===== config.mk =====
export PLATFORM = ihp-sg13g2
export DESIGN_NAME = mux_serializer
export DESIGN_NICKNAME = d
export VERILOG_FILES = /design/src/rtl/mux_pkg.sv /design/src/rtl/mux8x1.sv /design/src/rtl/mux_serializer.sv
export SDC_FILE = /design/constraint.sdc
export NUM_CORES = 1
export LEC_CHECK = 0
export BUFFER_PORTS_ARGS = -buffer_cell sg13g2_buf_4
export CORE_AREA = 35 35 98 101
export DETAILED_ROUTE_END_ITERATION = 8
export DIE_AREA = 0 0 133 136
export GPL_ROUTABILITY_DRIVEN = 0
export PLACE_DENSITY = 0.59
export SLEW_MARGIN = 30
export SYNTH_ARGS = -nofsm -noshare
export SYNTH_HDL_FRONTEND = slang
export SYNTH_SLANG_ARGS = --single-unit

===== constraint.sdc =====
create_clock -name clk -period 1.6 [get_ports clk]
set_clock_uncertainty 0.05 [all_clocks]
set_input_delay 0.48 -clock clk [delete_from_list [all_inputs] [get_ports clk]]
set_output_delay 0.48 -clock clk [all_outputs]
set_load 0.005 [all_outputs]

===== src/rtl/mux_pkg.sv =====
// Shared definitions for the mux-driven serializer.
//   state_t : serializer FSM states
//   SEL_W   : width of the 8:1 mux select
//   N_IN    : number of mux data inputs (bits per serialized word)
package mux_pkg;

  typedef enum logic {
    IDLE = 1'b0,
    SEND = 1'b1
  } state_t;

  localparam int SEL_W = 3;
  localparam int N_IN  = 8;

endpackage : mux_pkg


===== src/rtl/mux8x1.sv =====
// Existing 8:1 single-bit multiplexer.
//   i : eight data inputs
//   s : select
//   y : selected bit, i[s]
module mux8x1 (
  input  logic [7:0] i,
  input  logic [2:0] s,
  output logic       y
);

  assign y = i[s];

endmodule : mux8x1


===== src/rtl/mux_serializer.sv =====
// Parallel-to-serial stage built around the 8:1 mux. A byte is captured on an
// in_valid/in_ready handshake and then emitted one bit per accepted beat on a
// ser_valid/ser_ready stream. The emitted bit is the mux output data_reg[sel].
//   clk, rst_n : clock, asynchronous active-low reset
//   in_data, in_valid, in_ready   : byte-wide input handshake
//   ser_bit, ser_valid, ser_ready : bit-serial output handshake
//   ser_last   : current bit is the final bit of the word
//   sel        : current mux select (debug / coverage)
//   busy       : a word is in flight
module mux_serializer
  import mux_pkg::*;
#(
  parameter bit MSB_FIRST = 1'b0
) (
  input  logic             clk,
  input  logic             rst_n,
  input  logic [N_IN-1:0]  in_data,
  input  logic             in_valid,
  output logic             in_ready,
  output logic             ser_bit,
  output logic             ser_valid,
  input  logic             ser_ready,
  output logic             ser_last,
  output logic [SEL_W-1:0] sel,
  output logic             busy
);

  localparam logic [SEL_W-1:0] SEL_START = MSB_FIRST ? SEL_W'(N_IN - 1) : '0;
  localparam logic [SEL_W-1:0] SEL_END   = MSB_FIRST ? '0 : SEL_W'(N_IN - 1);

  state_t           state, state_nxt;
  logic [N_IN-1:0]  data_reg, data_nxt;
  logic [SEL_W-1:0] sel_nxt;
  logic             in_fire;
  logic             ser_fire;

  // ser_bit comes straight from registered data and select, so the serial
  // output has no combinational path from any input.
  mux8x1 u_mux (
    .i (data_reg),
    .s (sel),
    .y (ser_bit)
  );

  assign ser_valid = (state == SEND);
  assign busy      = (state == SEND);
  assign ser_last  = (state == SEND) && (sel == SEL_END);
  // Reopening the input on the accepted last beat is what allows
  // back-to-back words with no idle cycle in between.
  assign in_ready  = (state == IDLE) || (ser_last && ser_ready);
  assign in_fire   = in_valid && in_ready;
  assign ser_fire  = ser_valid && ser_ready;

  always_ff @(posedge clk or negedge rst_n) begin
    if (!rst_n) begin
      state    <= IDLE;
      data_reg <= '0;
      sel      <= SEL_START;
    end else begin
      state    <= state_nxt;
      data_reg <= data_nxt;
      sel      <= sel_nxt;
    end
  end

  always_comb begin
    state_nxt = state;
    data_nxt  = data_reg;
    sel_nxt   = sel;
    case (state)
      IDLE: begin
        if (in_fire) begin
          data_nxt  = in_data;
          sel_nxt   = SEL_START;
          state_nxt = SEND;
        end
      end
      SEND: begin
        if (ser_fire) begin
          if (ser_last) begin
            sel_nxt = SEL_START;
            if (in_fire) begin
              data_nxt  = in_data;
              state_nxt = SEND;
            end else begin
              state_nxt = IDLE;
            end
          end else if (MSB_FIRST) begin
            sel_nxt = sel - SEL_W'(1);
          end else begin
            sel_nxt = sel + SEL_W'(1);
          end
        end
      end
      default: state_nxt = IDLE;
    endcase
  end

endmodule : mux_serializer


Word level (Yosys, flattened, before mapping)
Index checks and enable logic that the tools add are counted.
- bits in registers: 12
- bits of input ports: 12
- output and inout port bits: 8
- word-level logic and storage cells: 31
- add/sub/neg operators: 1
- $lt $le $gt $ge: 1
- equal/unequal tests: 4
- muxes and demuxes: 14
- bitwise logic cells: 1
- reduce and logical (&&, ||, !) cells: 7
- operators by type and width (cell ; number):
    two-way mux 8 bit ; 3
    one-hot mux 8 bit (2 select lines) ; 1
    two-way mux 3 bit ; 3
    one-hot mux 3 bit (2 select lines) ; 1
    logical AND 1 bit ; 4
    < comparator 3 x 4 -> 1 bit (second input constant) ; 1
    two-way mux 1 bit ; 4
    != test 2 bit (second input constant) ; 2
    AND reduction 2 bit ; 2
    adder 3 x 1 -> 3 bit (second input constant) ; 1
    binary-select mux 1 bit (select 3 bit) ; 1
    == test 3 bit (second input constant) ; 1
    != test 2 x 1 -> 1 bit (second input constant) ; 1
    one-hot mux 1 bit (2 select lines) ; 1
    logical OR 1 bit ; 1
    NOT 1 bit ; 1

Depth between registers and ports, before layout
Gate-level depths: netlist of run 1.
- word-level depth: 9
- depth in mapped cells: 4
- gate-level depth less buffers: 3

Modules after synthesis
Synthesis of run 1 repeated with hierarchy kept, for this count alone.
- cell total of the unflattened synthesis: 46
- area, all modules: 1032.4 um^2
- modules (own cells, without submodules) (module ; instances ; cells an instance ; area each (um^2) ; sequential area each (um^2)):
    mux_serializer ; 1 ; 43 ; 938.0 ; 587.9
    mux8x1 ; 1 ; 3 ; 94.3 ; 0.0

Worst setup path before layout of run 1
Ideal clock, no wire load.
- path kind: input to output
- start point: input port ser_ready
- end point: output port in_ready
- arrival: 706 ps
- required time: 1070 ps
- slack: 364 ps
- cell stages on the path: 2
- path buffers: 0
- cells stage by stage: nand4_1 > nand2_1
- longest elaborated chain between the ends: 2
- RTL lines (what ; RTL line ; source):
    start, declared ; mux_serializer.sv:22 ; input logic ser_ready,
    logical AND 1 bit ; mux_serializer.sv:50 ; assign in_ready = (state == IDLE) || (ser_last && ser_ready);
    logical OR 1 bit ; mux_serializer.sv:50 ;
    end, declared ; mux_serializer.sv:19 ; output logic in_ready,
Every way passes these cells.

Worst setup path after layout of run 1
- start point: register sel[2]
- end point: output port ser_bit
- longest elaborated chain between the ends: 2
- RTL lines (what ; RTL line ; source):
    start, declared ; mux_serializer.sv:24 ; output logic [SEL_W-1:0] sel,
    start signal, assigned ; mux_serializer.sv:62 ; sel <= sel_nxt;
    binary-select mux 1 bit (select 3 bit) ; mux8x1.sv:11 ; assign y = i[s];
    two-way mux 1 bit (not written as such) ; mux8x1.sv:11 ;
    end, declared ; mux_serializer.sv:20 ; output logic ser_bit,
Every way passes these cells. The select of a mux whose other input is x is not followed.

==> results.ini, run 1 <==
[pwr]
peakVddDrop_v=0.0106
p_total_mw=1.14
power.internal_mw=0.893
clkPwrFrac_pct=8.0
p_seq_share_pct=60.4
combinationalPowerShare_pct=31.5
p_per_area_nw_per_um2=862
p_sw_share_pct=21.4
power.switching_mw=0.243
p_leak_nw=161

[global_route]
metal4_usage_pct=0
grt_pass1_wl_um=3140
use_metal3_pct=3.73
grt_start_max_net_pins=9
grt_use_total_pct=1.70
antenna_found_initial=0
grt_pass1_vias=423
grt_util_metal2_pct=2.94
grt-ovfl-total=0
grt_busiest_layer=Metal3

[worst_setup_path]
critPathTopFamily=multiplexers
critical-path-max-stage-delay_ns=0.32
critPathBufInv=1
startpoint=sel[2]$_DFFE_PN0P_
end_kind=output pin
r2r-start=sel[2]$_DFFE_PN0P_
cp.required_ns=1.07
slowest_stage=dfrbpq_1
worstPathCellList=mux4_1 > mux2_1 > buf_4
criticalPathCategory=reg -> out
cp.arrival_ns=0.98
critPathLaunchType=flop
cp_max_fo=7

[timing]
fin_setup_tns_ns=0
fmax_ghz=0.663
setup_violations=0
drv_fanout=0
fin_crit_ns=1.51
drv_slew=0
fin_crit_sh_pct=94.2
tightest_slew_ns=0.247
whs_ns=0.271
hold_viol_final=0
grt_setup_unrepaired=false
relSlewSlack_pct=90.1

[die]
rows=16
dieHeight_um=136
taps=0
initial_core_util_pct=27.3
io_pins=20
die-width_um=133
core_um2=3800
die-area_um2=18100

[finish]
drive_above_1_share_pct=35.9
nets=78
antennaDiodeCount=0
syn2layout_area_growth_pct=26.9
largest_reg_flops=8
stdcell_area_um2=1320

[route]
drt_first_pass_iters=2
drt_wl_total_um=2090
postRouteAntennaNets=0
avgViaCountPerCell=5.81
metal3_length_um=1280
wl_per_cell_um=32.6
metal2_length_um=811
dr_total_vias=372
route.detailed.drc=0
drt-initial-drc-count=12
wl_metal4_um=1

[outcome]
outcome=finished clean

[placed_design]
portBuffers=19
placed_cell_area_um2=1290
place_hpwl_um=1770

[worst_hold_path]
hold_class=reg -> reg
hold_start=data_reg[1]$_DFFE_PN0P_

[clock_network]
cts_buffer_depth=2
cts_sinks=12
hold_buffers=0
path_clk_slew_ns=0.07
clock_latency_ns=0.16
cts_made_buffers=3
cts_resized=0
htree_levels=1
cts_setup_buffers=0
tritoncts=done
root_buffer=buf_2

[job]
cap_violations=0

[synthesis]
syn_inst=43
ys_seq_area_share_pct=56.6
syn_area_um2=1040
ys_ff_latch=12
yosysWarningCount=1
syn-num-nets=55
syn_avg_cell_area_um2=24.1
yosysUniqueCellTypes=14

==> cell families (layout without fill, tap and decap cells) <==
logic type	count (synthesis)	count (layout)	share of synthesized area, %
flip-flops	12	12	56.6
buffers and inverters	4	25	4.02
XOR/XNOR	3	3	4.20
multiplexers	11	11	23.1
AO/OA/AOI/OAI	4	4	4.02
AND/OR/NAND/NOR	9	9	8.04
==> per-stage QoR <==
step	instances	util (%)	worst slack, ns
final	64	34.6	0.0922
after detailed placement	61	33.9	0.143
after CTS	64	34.6	0.0729
after global placement	61	33.9	0.159
after floorplan	43	-	0.364
after global routing	64	34.6	0.0419
==> cell usage after synthesis <==
| master | instances | area [µm²] |
|---|---|---|
| a21oi_2 | 1 | 14.5 |
| xor2_1 | 2 | 29.0 |
| mux4_1 | 2 | 76.2 |
| buf_1 | 1 | 7.26 |
| nand3_1 | 4 | 36.3 |
| mux2_1 | 9 | 163 |
| buf_8 | 1 | 23.6 |
| dfrbpq_1 | 12 | 588 |
| nand4_1 | 1 | 10.9 |
| nand2_1 | 3 | 21.8 |
| xnor2_1 | 1 | 14.5 |
| o21ai_1 | 3 | 27.2 |
| inv_1 | 2 | 10.9 |
| and4_1 | 1 | 14.5 |
==> path summary, 6_finish.rpt <==
kind	end	slack, ns	cells after the start
max	ser_bit	0.09	3
min	data_reg[1]$_DFFE_PN0P_	0.27	1
max reg2reg	data_reg[2]$_DFFE_PN0P_	0.41	3
min reg2reg	data_reg[1]$_DFFE_PN0P_	0.27	1
max in group asynchronous	data_reg[0]$_DFFE_PN0P_	0.80	2
min in group asynchronous	sel[1]$_DFFE_PN0P_	0.47	1
==> power groups by stage <==
| stage | clock (mW) | combinational [mW] | sequential, mW |
|---|---|---|---|
| CTS | 0.0937 | 0.375 | 0.691 |
| detailed placement | 0 | 0.371 | 0.700 |
| global placement | 0 | 0.368 | 0.695 |
| floorplan | 0 | 0.246 | 0.659 |
| finish | 0.0911 | 0.358 | 0.687 |
| global route | 0.102 | 0.398 | 0.704 |
==> per-layer routing <==
metal	part of all wire, %	vias to the layer above
Metal4	0.048	0
Metal3	61	2
Metal2	39	159
Metal5	0	-
Metal1	-	211
==> cell usage in the layout (no fill, tap or decap) <==
cell / n
xnor2_1: 1
nand4_1: 1
inv_1: 2
a21oi_2: 1
buf_4: 19
buf_1: 1
nand2_1: 3
mux2_1: 9
buf_2: 3
o21ai_1: 3
and4_1: 1
xor2_1: 2
mux4_1: 2
dfrbpq_1: 12
nand3_1: 4
==> final cells by class <==
class                           instances  area (µm²)
Inverter                                2        10.9
Fill cell                             257        2490
Multi-Input combinational cell         27         408
Clock buffer                            3        27.2
Sequential cell                        12         588
Timing Repair Buffer                   20         283
Power figures use the tool's default switching activity.
==> run 2, diff against run 1 <==
RECOVER_POWER = 100   (was unset)
clock period = 1.9 ns   (was 1.6 ns; I/O delays follow)
==> run 2 against run 1 <==
  * Clock-buffer cell count is the same
  * Worst hold slack is essentially flat
  * Global-route usage shrank 0.10 points
  * Core utilization shrank 0.72 points
  * Flip-flop and latch count is the same
  * Register-to-register slack gained 0.14 ns
  * Non-clock buffer count is the same
  * Final cell count is the same
==> results.ini, run 2 (same netlist as run 1, synthesis figures left out) <==
[global_route]
grt_pass1_wl_um=2890  ; was 3140 µm
grt-ovfl-total=0  ; unchanged
antenna_found_initial=0  ; unchanged
grt_pass1_vias=402  ; was 423
grt_start_max_net_pins=9  ; unchanged
grt_use_total_pct=1.60  ; was 1.70%

[timing]
fin_setup_tns_ns=0  ; unchanged
drv_fanout=0  ; unchanged
hold_viol_final=0  ; unchanged
whs_ns=0.271  ; about the same
grt_setup_unrepaired=false  ; unchanged
fin_crit_ns=1.76
setup_ws_ns=0.144  ; was 0.0922 ns
drv_slew=0  ; unchanged
fin_crit_sh_pct=92.4
relSlewSlack_pct=81.0  ; was 90.1%
fmax_ghz=0.570
tightest_slew_ns=0.476  ; was 0.247 ns
setup_violations=0  ; unchanged

[pwr]
p_leak_nw=163  ; was 161 nW
peakVddDrop_v=0.00375  ; was 0.0106 V
p_per_area_nw_per_um2=714  ; was 862 nW/µm²
p_total_mw=0.921  ; was 1.14 mW

[route]
postRouteAntennaNets=0  ; unchanged
wl_per_cell_um=31.8  ; was 32.6 µm
drt_wl_total_um=2040  ; was 2090 µm
dr_total_vias=368  ; was 372
drt_first_pass_iters=3  ; was 2
avgViaCountPerCell=5.75  ; was 5.81
drt-initial-drc-count=5  ; was 12
route.detailed.drc=0  ; unchanged

[clock_network]
clock_latency_ns=0.16  ; about the same
path_clk_slew_ns=0.05  ; was 0.07 ns
cts_made_buffers=3  ; unchanged
cts_setup_buffers=0  ; unchanged
tritoncts=done  ; unchanged
root_buffer=buf_2  ; unchanged
cts_buffer_depth=2  ; unchanged
cts_sinks=12  ; unchanged
htree_levels=1  ; unchanged
hold_buffers=0  ; unchanged
cts_resized=0  ; unchanged

[die]
die-width_um=133  ; unchanged
die-area_um2=18100  ; unchanged
initial_core_util_pct=27.3  ; unchanged
rows=16  ; unchanged
taps=0  ; unchanged
io_pins=20  ; unchanged
dieHeight_um=136  ; unchanged
core_um2=3800  ; unchanged

[placed_design]
pre_cts_slack_ns=0.266  ; was 0.143 ns
place_inst=61  ; unchanged
portBuffers=19  ; unchanged
placed_cell_area_um2=1290  ; unchanged
place_hpwl_um=1740  ; was 1770 µm

[worst_setup_path]
criticalPathCategory=in -> out  ; was reg -> out
critPathLaunchType=input pin  ; was flop
critical-path-max-stage-delay_ns=0.23  ; was 0.32 ns
critPathBufInv=2  ; was 1
cp.required_ns=1.28  ; was 1.07 ns
slowest_stage=dlygate4sd2_1  ; was dfrbpq_1
end_kind=output pin  ; unchanged
critPathTopFamily=buffers and inverters  ; was multiplexers
cp.arrival_ns=1.14  ; was 0.98 ns
worstPathCellList=buf_1 > nand4_1 > nand2_1 > dlygate4sd2_1  ; was mux4_1 > mux2_1 > buf_4
cp_max_fo=4  ; was 7

[finish]
layout_commonest_cell=dfrbpq_1  ; was buf_4
stdcell_area_um2=1290  ; was 1320 µm²
largest_reg_flops=8  ; unchanged
nFillCells=248  ; was 257
fin_util_pct=33.9  ; was 34.6%
drive_above_1_share_pct=17.2  ; was 35.9%
syn2layout_area_growth_pct=24.3  ; was 26.9%
most-common-layout-cells=12 x dfrbpq_1, 9 x mux2_1, 8 x buf_4, 8 x dlygate4sd2_1  ; was 19 x buf_4, 12 x dfrbpq_1, 9 x mux2_1, 4 x nand3_1
nets=78  ; unchanged
layout.cells.non_filler=64  ; unchanged
multi_input_area_um2=403  ; was 408 µm²
final-seq-area_um2=588  ; unchanged
antennaDiodeCount=0  ; unchanged

[worst_hold_path]
hold_class=reg -> reg  ; unchanged

[job]
cap_violations=0  ; unchanged

[outcome]
outcome=finished clean  ; unchanged

## run 2: cell types whose count changed in the layout (fill, tap and decap cells not counted), sizes merged
| cell | before | now |
|---|---|---|
| buf | 23 | 15 |
| dlygate4sd2 | 0 | 8 |
## run 2: worst register-to-register path: cells and delay by family (launching register included)
kind | cells | stage delay (ns)
AOI/OAI and AO/OA | 1 | 0.42
DFF | 1 | 0.32
muxes | 1 | 0.25
and+or+nand+nor | 1 | 0.18
## run 2: final cells by class
type                            count  area share, %
Sequential cell                    12           45.6
Multi-Input combinational cell     27           31.2
Clock buffer                        3           2.11
Inverter                            2          0.844
Timing Repair Buffer               20           20.3
## run 2: final timing paths
path | cells after the start | slack, ns | to | startpoint
max | 4 | 0.14 | in_ready | ser_ready
min reg2reg | 1 | 0.27 | data_reg[1]$_DFFE_PN0P_ | data_reg[1]$_DFFE_PN0P_
min in group asynchronous | 1 | 0.66 | sel[1]$_DFFE_PN0P_ | rst_n
min | 1 | 0.27 | data_reg[1]$_DFFE_PN0P_ | data_reg[1]$_DFFE_PN0P_
max reg2reg | 3 | 0.55 | data_reg[2]$_DFFE_PN0P_ | sel[2]$_DFFE_PN0P_
max in group asynchronous | 2 | 0.90 | data_reg[2]$_DFFE_PN0P_ | rst_n
## run 2: power breakdown
part	switching [mW]	total, mW	internal, mW
Combinational	0.0771	0.270	0.193
Sequential	0.0733	0.574	0.501
Clock	0.0446	0.0763	0.0315
Total	0.195	0.921	0.726
## run 2: per-layer routing
| metal | GRT usage (%) | wire length, µm | vias up |
|---|---|---|---|
| Metal3 | 3.75 | 1260 | 2 |
| Metal4 | 0 | 3 | 0 |
| Metal1 | - | - | 209 |
| Metal2 | 2.46 | 778 | 157 |
| Metal5 | 0 | 0 | - |
